**config.mk**
```make
export PLATFORM = ihp-sg13g2
export DESIGN_NAME = icache_axi_rd_bridge
export DESIGN_NICKNAME = d
export VERILOG_FILES = /design/src/rtl/icache_axi_rd_bridge_pkg.sv /design/src/rtl/icache_axi_rd_bridge_sat_counter.sv /design/src/rtl/icache_axi_rd_bridge.sv
export SDC_FILE = /design/constraint.sdc
export NUM_CORES = 1
export LEC_CHECK = 0
export BUFFER_PORTS_ARGS = -buffer_cell sg13g2_buf_4
export CORE_MARGIN = 35
export CORE_UTILIZATION = 51
export DETAILED_ROUTE_END_ITERATION = 10
export GPL_ROUTABILITY_DRIVEN = 0
export PLACE_DENSITY = 0.85
export SLEW_MARGIN = 20
export SYNTH_ARGS = -nofsm -noshare
export SYNTH_HDL_FRONTEND = slang
export SYNTH_HIERARCHICAL = 1
export SYNTH_SLANG_ARGS = --single-unit
```
**constraint.sdc**
```tcl
create_clock -name clk -period 2.2 [get_ports clk]
set_clock_uncertainty 0.1 [all_clocks]
set_input_delay 0.11 -clock clk [delete_from_list [all_inputs] [get_ports clk]]
set_output_delay 0.11 -clock clk [all_outputs]
set_load 0.01 [all_outputs]
```
**src/rtl/icache_axi_rd_bridge_pkg.sv**
```systemverilog
// Shared AXI constants and FSM state encoding for the icache refill read bridge.
package icache_axi_rd_bridge_pkg;

  localparam logic [1:0] RESP_OKAY      = 2'b00;
  localparam logic [1:0] BURST_INCR     = 2'b01;
  localparam logic [2:0] SIZE_8B        = 3'b011;
  localparam logic [7:0] LEN_1BEAT      = 8'd0;
  localparam logic [3:0] AXI_ID_DEFAULT = 4'd0;

  typedef enum logic [1:0] {
    ST_IDLE,
    ST_AR,
    ST_R,
    ST_DONE
  } state_t;

endpackage

```
**src/rtl/icache_axi_rd_bridge_sat_counter.sv**
```systemverilog
// Saturating up-counter with synchronous clear; holds at all-ones instead of wrapping.
module icache_axi_rd_bridge_sat_counter #(
  parameter int W = 16
) (
  input  logic         clk,
  input  logic         rst,
  input  logic         clear,
  input  logic         enable,
  output logic [W-1:0] count
);

  always_ff @(posedge clk or negedge rst) begin
    if (!rst) begin
      count <= '0;
    end else if (clear) begin
      count <= '0;
    end else if (enable && (count != {W{1'b1}})) begin
      count <= count + {{(W-1){1'b0}}, 1'b1};
    end
  end

endmodule

```
**src/rtl/icache_axi_rd_bridge.sv**
```systemverilog
// Turns each held icache refill request into one single-beat AXI4 read and
// returns the beat as a one-cycle response pulse with error and latency status.
module icache_axi_rd_bridge
  import icache_axi_rd_bridge_pkg::*;
#(
  parameter int         ADDR_W = 32,
  parameter int         DATA_W = 64,
  parameter logic [3:0] AXI_ID = AXI_ID_DEFAULT,
  parameter int         LAT_W  = 16
) (
  input  logic              clk,
  input  logic              rst,
  input  logic              req_ena,
  input  logic [63:0]       req_addr,
  output logic [DATA_W-1:0] rsp_data,
  output logic              rsp_valid,
  output logic              rsp_err,
  output logic              busy,
  output logic [LAT_W-1:0]  last_lat,
  output logic              arvalid,
  input  logic              arready,
  output logic [ADDR_W-1:0] araddr,
  output logic [3:0]        arid,
  output logic [7:0]        arlen,
  output logic [2:0]        arsize,
  output logic [1:0]        arburst,
  input  logic              rvalid,
  output logic              rready,
  input  logic [DATA_W-1:0] rdata,
  input  logic [1:0]        rresp,
  input  logic              rlast,
  input  logic [3:0]        rid
);

  state_t           state;
  state_t           state_nx;
  logic [LAT_W-1:0] lat_cnt;
  logic             accept;
  logic             beat_match;
  logic             unused_addr;

  // Upper address bits and the byte offset are intentionally discarded.
  assign unused_addr = &{1'b0, req_addr};

  assign accept     = (state == ST_IDLE) && req_ena;
  assign beat_match = (state == ST_R) && rvalid && (rid == AXI_ID);

  always_ff @(posedge clk or negedge rst) begin
    if (!rst) begin
      state <= ST_IDLE;
    end else begin
      state <= state_nx;
    end
  end

  always_comb begin
    state_nx = state;
    case (state)
      ST_IDLE: if (req_ena) state_nx = ST_AR;
      ST_AR:   if (arready) state_nx = ST_R;
      ST_R:    if (beat_match) state_nx = ST_DONE;
      ST_DONE: state_nx = ST_IDLE;
      default: state_nx = ST_IDLE;
    endcase
  end

  // A matching beat without rlast means the slave ignored arlen=0; flag it but keep the data.
  always_ff @(posedge clk or negedge rst) begin
    if (!rst) begin
      araddr   <= '0;
      rsp_data <= '0;
      rsp_err  <= 1'b0;
      last_lat <= '0;
    end else begin
      if (accept) begin
        araddr <= {req_addr[ADDR_W-1:3], 3'b000};
      end
      if (beat_match) begin
        rsp_data <= rdata;
        rsp_err  <= (rresp != RESP_OKAY) || !rlast;
      end
      if (state == ST_DONE) begin
        last_lat <= lat_cnt;
      end
    end
  end

  icache_axi_rd_bridge_sat_counter #(.W(LAT_W)) u_lat_cnt (
    .clk    (clk),
    .rst    (rst),
    .clear  (accept),
    .enable ((state == ST_AR) || (state == ST_R)),
    .count  (lat_cnt)
  );

  assign arvalid   = (state == ST_AR);
  assign rready    = (state == ST_R);
  assign rsp_valid = (state == ST_DONE);
  assign busy      = (state != ST_IDLE);
  assign arid      = AXI_ID;
  assign arlen     = LEN_1BEAT;
  assign arsize    = SIZE_8B;
  assign arburst   = BURST_INCR;

endmodule

```
# == After elaboration in Yosys (flattened, before gate mapping) ==
# Cells that the tools add are included.
# word_totals
latch_bits,0
out_inout_bits,134
elab_cells,33
ramBits,0
rom_bits,0
memories,0
ff_bits,128
input_bits,140
# classes
reduce_logical,13
multipliers,0
n_bitwise,0
n_eq_ne,7
n_shift,0
muxes,6
div,0
addsub,1
magnitude_cmp,0
# ops
cell,count
$mux W16,2
$add A16 B1 Y16 const B,1
$ne A16 B16 Y1 const B,1
$pmux W2 S4,1
$mux W2,3
$reduce_bool A2 Y1,3
$eq A2 B2 Y1 const B,2
$logic_and A1 B1 Y1,4
$logic_not A4 Y1,1
$ne A2 B1 Y1 const B,2
$reduce_and A3 Y1,1
$eq A2 B1 Y1 const B,1
$logic_not A2 Y1,1
$logic_or A1 B1 Y1,2
$ne A2 B2 Y1 const B,1
$logic_not A1 Y1,1

# == Longest topological paths before layout ==
# Gate-level depths: netlist of the first run.
# logic_depth
depth_word,5
ltp_mapped,8
ltp_nobuf,6

# == Hierarchy ==
# Netlist of the first run, hierarchy kept.
# by_module_without_submodules
mod,area_each_um2,instances,seq_area_each_um2,cells_per_inst
icache_axi_rd_bridge,8106.7,1,5486.7,275
icache_axi_rd_bridge_sat_counter,1466.0,1,783.8,89

# == Worst setup path before layout of the first run ==
# No wires, ideal clock.
# synth_timing
path_kind,register to register
startpoint,register state[0]
endpoint,register u_lat_cnt.count[13]
arrival_time_ps,1309
t_required_ps,1978
setup_ps,122
path_buffers,0
slack_ps,669
synth_period_minus_slack_ps,1531
stages_incl_launch_ff,7
path_cell_list,dfrbpq_1 > nor2b_1 > or2_1 > nand3_1 > nor4_2 > and3_1 > mux2_1
# synth_between
elab_chain_len,4
word_cells_on_any_way,8
cone_classes,eq/ne: 2; mux: 1; reduce/logical: 5
# synth_lines
item,line_no,source
from (decl),icache_axi_rd_bridge.sv:35,state_t state;
from (signal assigned),icache_axi_rd_bridge.sv:52,state <= state_nx;
$eq A2 B1 Y1,-,
via arvalid,icache_axi_rd_bridge.sv:20,"output logic arvalid,"
$logic_or A1 B1 Y1,icache_axi_rd_bridge.sv:92,".enable ((state == ST_AR) || (state == ST_R)),"
$logic_and A1 B1 Y1,icache_axi_rd_bridge_sat_counter.sv:17,end else if (enable && (count != {W{1'b1}})) begin
$reduce_bool A2 Y1 (no source line),-,
to (signal assigned),icache_axi_rd_bridge_sat_counter.sv:18,"count <= count + {{(W-1){1'b0}}, 1'b1};"
to (decl),icache_axi_rd_bridge_sat_counter.sv:9,output logic [W-1:0] count
# The timed path passes the listed nets, and every way through them passes these cells.
# A chain may end at the register's enable or synchronous reset.

# == Worst setup path after layout of the first run ==
# layout_timing
startpoint,register state[0]
endpoint,register u_lat_cnt.count[13]
# layout_between
elab_chain_len,4
word_cells_on_any_way,8
cone_classes,eq/ne: 2; mux: 1; reduce/logical: 5
# layout_lines
item,line_no
$eq A2 B1 Y1 / $eq A2 B2 Y1 (equally long branches),icache_axi_rd_bridge.sv:92
$logic_or A1 B1 Y1,icache_axi_rd_bridge.sv:92
$logic_and A1 B1 Y1,icache_axi_rd_bridge_sat_counter.sv:17
$reduce_bool A2 Y1 (no source line),-
# Several ways; a longest one is shown, not always the timed one.

==> flow_summary.json, run 1 <==
{
  "period_needed_ns": 1.685,
  "ir_drop_uv": 5777,
  "ioPinCount": 274,
  "cap_violations": 0,
  "die_area_um2": 42850,
  "ant_nets": 0,
  "synth_area_leaders": "dfrbpq_1, mux2_1, buf_16",
  "die_w_um": 207.0,
  "crit_arrival_ns": 1.89,
  "crit_start": "state[0]",
  "initial_core_util_pct": 52.89,
  "synth_area_um2": 9573,
  "setup_viol": 0,
  "synth_seq_cells": 128,
  "p_per_area_nw_per_um2": 552.6,
  "power_mw": 8.378,
  "synth_ff_type": "dfrbpq_1",
  "hpwlAfterDp_um": 21350,
  "max_stage_delay_ns": 0.32,
  "leakage_nw": 367.4,
  "path_delay_family": "simple AND/OR/NAND/NOR gates",
  "cts.path.max_buffers": 3,
  "clkTransAtPathRegs_ns": 0.04,
  "rsz0062_at_grt": "no",
  "drt_iter0_markers": 212,
  "synth_top_area_share_pct": 65.50,
  "worst_slew_pin_slew_ns": 0.3774,
  "grt.overflow.total": 0,
  "ys_seq_area_share_pct": 65.50,
  "critPathRequiredTime_ns": 2.40,
  "drv_fanout": 1,
  "vias": 4374,
  "totalWireLength_um": 30190,
  "drtPass1Iterations": 4,
  "path_cells": "nor2b_1, or2_1, nand3_1, nor4_2, and3_1, mux2_1",
  "syn_to_final_growth_pct": 58.40,
  "final_cells": 753,
  "fmax_mhz": 593.5,
  "cts-buffers-inserted": 49,
  "synth.avg_cell_area_um2": 26.30,
  "synthCells": 364,
  "final_layout_size_suffix_gt1_share_pct": 36.12,
  "portBuffers": 218,
  "core_um2": 18100,
  "reg2reg_depth": 6,
  "endpoint": "u_lat_cnt/count[13]",
  "wl_per_cell_um": 40.09,
  "yosysWarningCount": 4,
  "r2r-end": "u_lat_cnt/count[13]",
  "synth_cell_types": 26,
  "hold_viol_final": 0,
  "r2r-start": "state[0]",
  "finalSetupTns_ns": 0,
  "rrSetupSlack_ns": 0.52,
  "cp_num_cells": 6,
  "grt.total_usage_pct": 9.279,
  "antenna_cells": 0,
  "crit_path_top_delay_cell": "nor4_2",
  "finish.net_count": 895,
  "cp-start-kind": "flop",
  "crit_type": "flop to flop",
  "synth.most_common_cell": "dfrbpq_1",
  "synth_common_cells": "dfrbpq_1, mux2_1, buf_1",
  "finalCritPeriodShare_pct": 76.59,
  "violations": "fanout limit",
  "min-delay-path-class": "input pin to flop",
  "htreeDepth": 5,
  "row_count": 35,
  "grt_pass1_wl_um": 42240,
  "yosysTopAreaCell": "dfrbpq_1",
  "final-max-slew-violation-count": 0,
  "crit_buf_inv": 0,
  "status": "complete, but fails checks",
  "nWellTaps": 0,
  "cts_num_sinks": 128,
  "post-cts-setup-buffers": 0,
  "antenna_found_initial": 0,
  "drc": 0,
  "relSlewSlack_pct": 84.95,
  "grt_max_degree": 17,
  "placed_cells": 605,
  "critPathMaxFanout": 6,
  "vias_per_cell": 5.809,
  "cts_root_buf": "buf_4",
  "cts_tree": "built",
  "end_kind": "flop",
  "die_y_um": 207.0,
  "first_global_vias": 4721,
  "insertion_delay_ns": 0.41
}
[power breakdown]
part / internal [mW] / switching (mW) / total, mW
Sequential: 4.17 / 0.316 / 4.48
Clock: 1.08 / 0.685 / 1.76
Combinational: 1.31 / 0.825 / 2.13
[tightest hold or removal path, stage by stage]
cell and delay (ns):
buf_4 0.06, nand4_1 0.08, buf_1 0.14, mux2_1 0.14
[registers in the layout (all words and copies together), names as in the netlist]
signal / count
u_lat_cnt/count: 16
state: 2
last_lat: 16
rsp_err: 1
rsp_data: 64
araddr: 29
[cell usage in the layout (no fill, tap or decap)]
cell             n
a21oi_1         15
nor3_1          13
dlygate4sd3_1   99
a221oi_1         1
nand3_1          6
nor2b_2          1
and2_1           1
o21ai_1          4
and4_1           4
buf_2            3
buf_8           16
tiehi            3
nand2b_1         1
mux2_1         111
buf_4          251
inv_1           10
buf_1           37
nand2_1          6
dfrbpq_1       128
and3_1           2
or2_1            5
nor2b_1          6
nor4_2           1
a21o_1           1
tielo           17
nor2_1           7
nand4_1          4
[routing by layer]
metal / up-vias / GRT usage, % / wire, um
Metal1: 2126 / - / -
Metal2: 2169 / 25.17 / 17430
Metal3: 76 / 13.22 / 12140
Metal4: 3 / 0 / 599
Metal5: - / 0 / 17
[metrics by stage]
step	utilization (%)	hold WS (ns)	setup slack, ns	area [um2]
2_1_floorplan	-	0.1070	0.6692	9703
3_3_place_gp	70.12	0.2019	0.6036	12690
3_5_place_dp	70.12	0.2060	0.5370	12690
4_1_cts	83.78	0.03989	0.5241	15160
5_1_grt	83.78	0.03698	0.4008	15160
6_report	83.78	0.04758	0.5150	15160
[layout make-up]
class / instances / area (um2)
sequential: 128 / 6271
clock buffer: 49 / 856.4
tie: 20 / 145.2
multi-input combinational: 189 / 2760
fill: 524 / 2936
timing repair buffer: 357 / 5077
inverter: 10 / 54.43
[timing repair]
item                      CTS  global route
hold endpoints to repair  110             0
hold buffers               99             0
resized for setup           0             0
[cell families after synthesis]
family / share of synthesized area [%]
AO/OA/AOI/OAI: 2.085
multiplexers: 21.04
AND/OR/NAND/NOR: 5.705
other: 0.1516
buffers and inverters: 5.516
flip-flops: 65.50
[how the worst min path moves through the flow]
stage	start	to	slack, ns	cells past startpoint
2_1_floorplan	rst	araddr[10]	0.11	0
3_3_place_gp	u_lat_cnt/count[11]	u_lat_cnt/count[11]	0.20	2
3_5_place_dp	rdata[10]	rsp_data[10]	0.21	2
4_1_cts	rvalid	rsp_data[42]	0.04	4
5_1_grt	rvalid	rsp_data[42]	0.04	4
6_report	rvalid	rsp_data[42]	0.05	4
(Power assumes the default switching activity.)
==> run 2, diff against run 1 <==
--- a/config.mk
+++ b/config.mk
@@ -7,10 +7,10 @@
 export LEC_CHECK = 0
 export BUFFER_PORTS_ARGS = -buffer_cell sg13g2_buf_4
 export CORE_MARGIN = 35
-export CORE_UTILIZATION = 51
+export CORE_UTILIZATION = 48
 export DETAILED_ROUTE_END_ITERATION = 10
 export GPL_ROUTABILITY_DRIVEN = 0
-export PLACE_DENSITY = 0.85
+export PLACE_DENSITY = 0.81
 export SLEW_MARGIN = 20
 export SYNTH_ARGS = -nofsm -noshare
 export SYNTH_HDL_FRONTEND = slang
==> constraint.sdc (replaced) <==
create_clock -name clk -period 1.7 [get_ports clk]
set_clock_uncertainty 0.1 [all_clocks]
set_input_delay 0.085 -clock clk [delete_from_list [all_inputs] [get_ports clk]]
set_output_delay 0.085 -clock clk [all_outputs]
set_load 0.01 [all_outputs]
==> flow_summary.json, run 2 (synthesis gave the netlist of run 1 again) <==
{
  "status": "complete, but fails checks",
  "violations": "fanout limit",
  "r2r-end": "u_lat_cnt/count[13]",
  "cts_root_buf": "buf_8",
  "dpl_worst_slack_ns": 0.1298,
  "whs_path_depth": 4,
  "r2r-start": "state[0]",
  "cp-start-kind": "flop",
  "grt_pass1_wl_um": 44400,
  "htreeDepth": 5,
  "nWellTaps": 0,
  "hp-start": "req_ena",
  "relSlewSlack_pct": 84.48,
  "p_comb_share_pct": 22.3,
  "fmax_mhz": 630.5,
  "finalSetupTns_ns": 0,
  "p_sw_mw": 2.681,
  "fin_util_pct": 82.41,
  "finish.net_count": 899,
  "grt.total_usage_pct": 9.277,
  "swShare_pct": 21.35,
  "critPathMaxFanout": 6,
  "pwr-share-clk_pct": 31.1,
  "period_needed_ns": 1.586,
  "die_w_um": 211.2,
  "placed_area_um2": 12730,
  "holdPathEnd": "state[0]",
  "cts.path.max_buffers": 3,
  "final_layout_size_suffix_gt1_share_pct": 35.80,
  "cts-buffers-inserted": 49,
  "hpwlAfterDp_um": 21640,
  "drv_fanout": 1,
  "drc": 0,
  "end_kind": "flop",
  "setup_viol": 0,
  "antenna_found_initial": 0,
  "rrSetupSlack_ns": 0.11,
  "fillerInstances": 572,
  "row_count": 36,
  "timing.final.ws_setup_ns": 0.1138,
  "wl_per_cell_um": 41.87,
  "power_mw": 12.56,
  "ir_drop_uv": 10240,
  "hold_viol_final": 0,
  "rsz0062_at_grt": "no",
  "die_y_um": 211.2,
  "p_int_mw": 9.875,
  "drtPass1Iterations": 4,
  "min-delay-path-class": "input pin to flop",
  "antenna_cells": 0,
  "portBuffers": 218,
  "vias_per_cell": 5.914,
  "post-cts-setup-buffers": 0,
  "grt.overflow.total": 0,
  "cap_violations": 0,
  "largest-register": "rsp_data",
  "ioPinCount": 274,
  "critPathRequiredTime_ns": 1.84,
  "clkTransAtPathRegs_ns": 0.02,
  "initial_core_util_pct": 49.85,
  "final_cell_mix": "buf_4, dfrbpq_1, mux2_1",
  "vias": 4477,
  "insertion_delay_ns": 0.36,
  "p_per_area_nw_per_um2": 793.4,
  "first_global_vias": 4776,
  "totalWireLength_um": 31690,
  "die_area_um2": 44610,
  "layout_commonest_cell": "buf_4",
  "drt_iter0_markers": 252,
  "crit_type": "flop to flop",
  "ant_nets": 0,
  "grt_max_degree": 17,
  "final-max-slew-violation-count": 0,
  "reg2reg_depth": 6,
  "p_seq_share_pct": 46.5,
  "leakage_nw": 414.5,
  "finalCritPeriodShare_pct": 93.30,
  "final_cell_area_um2": 15830,
  "largest_reg_flops": 64,
  "top_regs": "rsp_data: 64 flops, araddr: 29 flops",
  "cts_tree": "built",
  "worst_slew_pin_slew_ns": 0.3892,
  "cts_num_sinks": 128,
  "syn_to_final_growth_pct": 65.31,
  "crit_arrival_ns": 1.72,
  "core_um2": 19200
}
[run 2: changes by cell type in the layout (fill, tap and decap cells not counted)]
cell           before  now
nor3_2              0    1
buf_4             251  218
buf_8              16   33
buf_1              37   45
nor3_1             13   12
dlygate4sd3_1      99   97
buf_16              0   16
buf_2               3    1
[run 2: power by group through the flow]
stage | clock, mW | combinational [mW] | sequential [mW]
floorplan | 0 | 0.819 | 5.88
global placement | 0 | 2.54 | 5.78
detailed placement | 0 | 2.59 | 5.81
CTS | 3.89 | 2.75 | 5.80
global route | 4.06 | 2.98 | 5.91
finish | 3.91 | 2.81 | 5.84
[run 2: worst max-delay path by stage]
stage	from	endpoint	slack, ns	cells past startpoint
finish	state[0]	u_lat_cnt/count[13]	0.11	6
global route	state[0]	u_lat_cnt/count[13]	0.02	6
CTS	state[1]	rsp_data[52]	0.12	6
detailed placement	state[0]	u_lat_cnt/count[10]	0.13	7
global placement	state[1]	rsp_data[57]	0.17	6
floorplan	state[0]	u_lat_cnt/count[13]	0.17	6
[run 2: through the flow]
step / hold slack [ns] / instances
finish: 0.003440 / 757
global route: 0.01948 / 757
CTS: 0.01262 / 757
detailed placement: 0.1814 / 611
global placement: 0.1804 / 611
floorplan: 0.08201 / 382
[run 2: critical path: stages (launching register included)]
cell      delay (ns)
dfrbpq_1        0.20
nor2b_1         0.19
or2_1           0.17
nand3_1         0.13
nor4_2          0.29
and3_1          0.22
mux2_1          0.17
[run 2: area by class of cell]
| cell class | instances | area [um2] | area share, % |
|---|---|---|---|
| flip-flops and latches | 128 | 6271 | 39.62 |
| repair buffers | 361 | 5084 | 32.13 |
| multi-input cells | 189 | 2767 | 17.48 |
| clock buffers | 49 | 1504 | 9.505 |
| tie cells | 20 | 145.2 | 0.9172 |
| inverters | 10 | 54.43 | 0.3440 |
[run 2: repair_timing]
action / 4_1_cts / 5_1_grt
hold buffers: 97 / 0
endpoints found under the setup margin: 0 / 1
endpoints found under the hold margin: 97 / 0
gates resized for setup: 0 / 1
[run 2: routing by layer]
metal	global-route usage (%)	up-vias	wire length [um]
Metal5	0	-	0
Metal2	24.84	2188	18210
Metal1	-	2140	-
Metal4	0.3363	0	970
Metal3	13.17	149	12510
==> run 3, diff against run 2 <==
--- a/config.mk
+++ b/config.mk
@@ -14,5 +14,4 @@
 export SLEW_MARGIN = 20
 export SYNTH_ARGS = -nofsm -noshare
 export SYNTH_HDL_FRONTEND = slang
-export SYNTH_HIERARCHICAL = 1
 export SYNTH_SLANG_ARGS = --single-unit
==> flow_summary.json, run 3 <==
{
  "cts_tree": "built",
  "grt_pass1_wl_um": 44780,
  "min-delay-path-class": "input pin to flop",
  "vias": 4584,
  "antenna_found_initial": 0,
  "yosysWarningCount": 1,
  "initial_core_util_pct": 49.88,
  "finalCritPeriodShare_pct": 89.52,
  "largest-register": "rsp_data",
  "cap_violations": 0,
  "ant_nets": 0,
  "vias_per_cell": 5.877,
  "largest_reg_flops": 64,
  "grt.total_usage_pct": 9.367,
  "holdPathEnd": "rsp_data[9]",
  "wl_per_cell_um": 40.87,
  "whs_ns": 0.04310,
  "status": "complete, but fails checks",
  "antenna_cells": 0,
  "finalSetupTns_ns": 0,
  "grt_max_degree": 17,
  "ioPinCount": 274,
  "p_comb_share_pct": 23.2,
  "hold_viol_final": 0,
  "synthCells": 384,
  "final_cell_mix": "buf_4, dfrbpq_1, mux2_1",
  "reg2reg_depth": 5,
  "placed_cells": 632,
  "crit_path_top_delay_cell": "nand2_1",
  "fin_util_pct": 83.66,
  "cts_num_sinks": 128,
  "totalWireLength_um": 31880,
  "final-max-slew-violation-count": 0,
  "yosysTopAreaCell": "dfrbpq_1",
  "cts_root_buf": "buf_8",
  "cts-buffers-inserted": 49,
  "htreeDepth": 5,
  "row_count": 36,
  "synth_common_cells": "dfrbpq_1, mux2_1, buf_1",
  "synth.avg_cell_area_um2": 24.86,
  "leakage_nw": 401.1,
  "syn_to_final_growth_pct": 67.73,
  "final_cells": 780,
  "nWellTaps": 0,
  "dr_wl_metal4_um": 586,
  "relSlewSlack_pct": 84.08,
  "p_sw_mw": 2.813,
  "postCtsResizedCells": 0,
  "drt_iter0_markers": 260,
  "p_per_area_nw_per_um2": 804.0,
  "r2r-start": "state[1]",
  "drc": 0,
  "synth_cell_types": 30,
  "portBuffers": 218,
  "finish.net_count": 922,
  "worst_slew_pin_slew_ns": 0.3992,
  "cts.path.max_buffers": 3,
  "core_um2": 19140,
  "critPathMaxFanout": 8,
  "setup_viol": 0,
  "first_global_vias": 5004,
  "synth_top_area_share_pct": 65.69,
  "synth_ff_type": "dfrbpq_1",
  "ir_drop_uv": 7953,
  "rrSetupSlack_ns": 0.21,
  "final_layout_size_suffix_gt1_share_pct": 35.13,
  "die_area_um2": 44530,
  "swShare_pct": 21.85,
  "r2r-end": "u_lat_cnt.count[7]",
  "synth_seq_cells": 128,
  "crit_top_cell": "buf_1",
  "hpwlAfterDp_um": 21580,
  "post-cts-setup-buffers": 0,
  "synth.most_common_cell": "dfrbpq_1",
  "p_int_mw": 10.06,
  "max_stage_delay_ns": 0.29,
  "p_seq_share_pct": 46.1,
  "fmax_mhz": 657.1,
  "critPathRequiredTime_ns": 1.51,
  "top_regs": "rsp_data: 64 flops, araddr: 29 flops",
  "drtPass1Iterations": 4,
  "synth_area_leaders": "dfrbpq_1, mux2_1, buf_1",
  "crit_type": "flop to output port",
  "period_needed_ns": 1.522,
  "grt.overflow.total": 0,
  "wl_metal2_um": 17000,
  "metal3_length_um": 14290,
  "violations": "fanout limit",
  "end_kind": "output port",
  "synth_area_um2": 9546,
  "die_w_um": 211.0,
  "drv_fanout": 1,
  "ys_seq_area_share_pct": 65.69,
  "postCtsHoldBufs": 99,
  "pwr-share-clk_pct": 30.7,
  "rsz0062_at_grt": "no",
  "cp-start-kind": "flop",
  "hp-start": "rvalid",
  "crit_arrival_ns": 1.34,
  "layout_commonest_cell": "buf_4",
  "insertion_delay_ns": 0.37,
  "path_cells": "buf_1, nand2_1, buf_1, inv_1, buf_4",
  "clkTransAtPathRegs_ns": 0.03,
  "die_y_um": 211.0,
  "whs_path_depth": 4
}
-- run 3: changes by cell type in the layout (fill, tap and decap cells not counted), sizes merged, moves of 3 or more --
cell    before  now
or2          5    0
mux2       111  103
nor2b        7    4
o21ai        4   17
nand2        6   15
nor3        13    7
buf        313  316
a21oi       15   12
nand2b       1    4
nand3b       0    3
-- run 3: power groups by stage --
| stage | clock network, mW | registers (mW) | logic (mW) |
|---|---|---|---|
| final | 3.95 | 5.94 | 2.98 |
| after floorplan | 0 | 6.01 | 0.916 |
| after CTS | 3.92 | 5.91 | 2.96 |
| after global routing | 4.11 | 6.01 | 3.18 |
| after global placement | 0 | 5.89 | 2.75 |
| after detailed placement | 0 | 5.92 | 2.79 |
-- run 3: kinds of logic (layout without fill, tap and decap cells) --
family                    after synthesis  in the layout  synth area share [%]
DFF                                   128            128                 65.69
muxes                                 103            103                 19.58
and+or+nand+nor                        66             66                 6.748
buffers and inverters                  48            426                 3.954
AOI/OAI and AO/OA                      36             36                 3.725
other                                   2             20                0.1521
xor gates and xnor gates                1              1                0.1521
-- run 3: how the worst max path moves through the flow --
stage	startpoint	cells past startpoint	end
6_report	state[1]	5	rsp_valid
5_1_grt	state[1]	5	rsp_valid
4_1_cts	state[1]	5	rsp_valid
3_5_place_dp	state[0]	7	rsp_err
3_3_place_gp	state[0]	7	rsp_err
2_1_floorplan	state[1]	7	rsp_data[21]
-- run 3: final cells by class --
cell class	instances	area, um2
inverter	11	59.88
clock buffer	49	1504
tie	20	145.2
multi-input combinational	206	2883
sequential	128	6271
timing repair buffer	366	5147
fill	561	3128
-- run 3: stage by stage --
step / power (mW) / worst slack [ns] / area (um2)
2_1_floorplan: 6.922 / 0.4582 / 9676
3_3_place_gp: 8.637 / 0.2611 / 12890
3_5_place_dp: 8.711 / 0.2129 / 12890
4_1_cts: 12.79 / 0.1570 / 16010
5_1_grt: 13.31 / 0.04365 / 16010
6_report: 12.87 / 0.1781 / 16010
-- run 3: metal layers --
layer,up-vias,part of all wire [%],GRT usage (%)
Metal1,2224,-,-
Metal2,2264,53,23.32
Metal3,96,45,14.90
Metal4,0,1.8,0.09609
Metal5,-,0,0
-- run 3: worst max-delay path, delay by kind of cell, from the launching register on --
| kind | cells | cell delay [ns] |
|---|---|---|
| and+or+nand+nor | 1 | 0.29 |
| DFF | 1 | 0.21 |
| buffers and inverters | 4 | 0.47 |
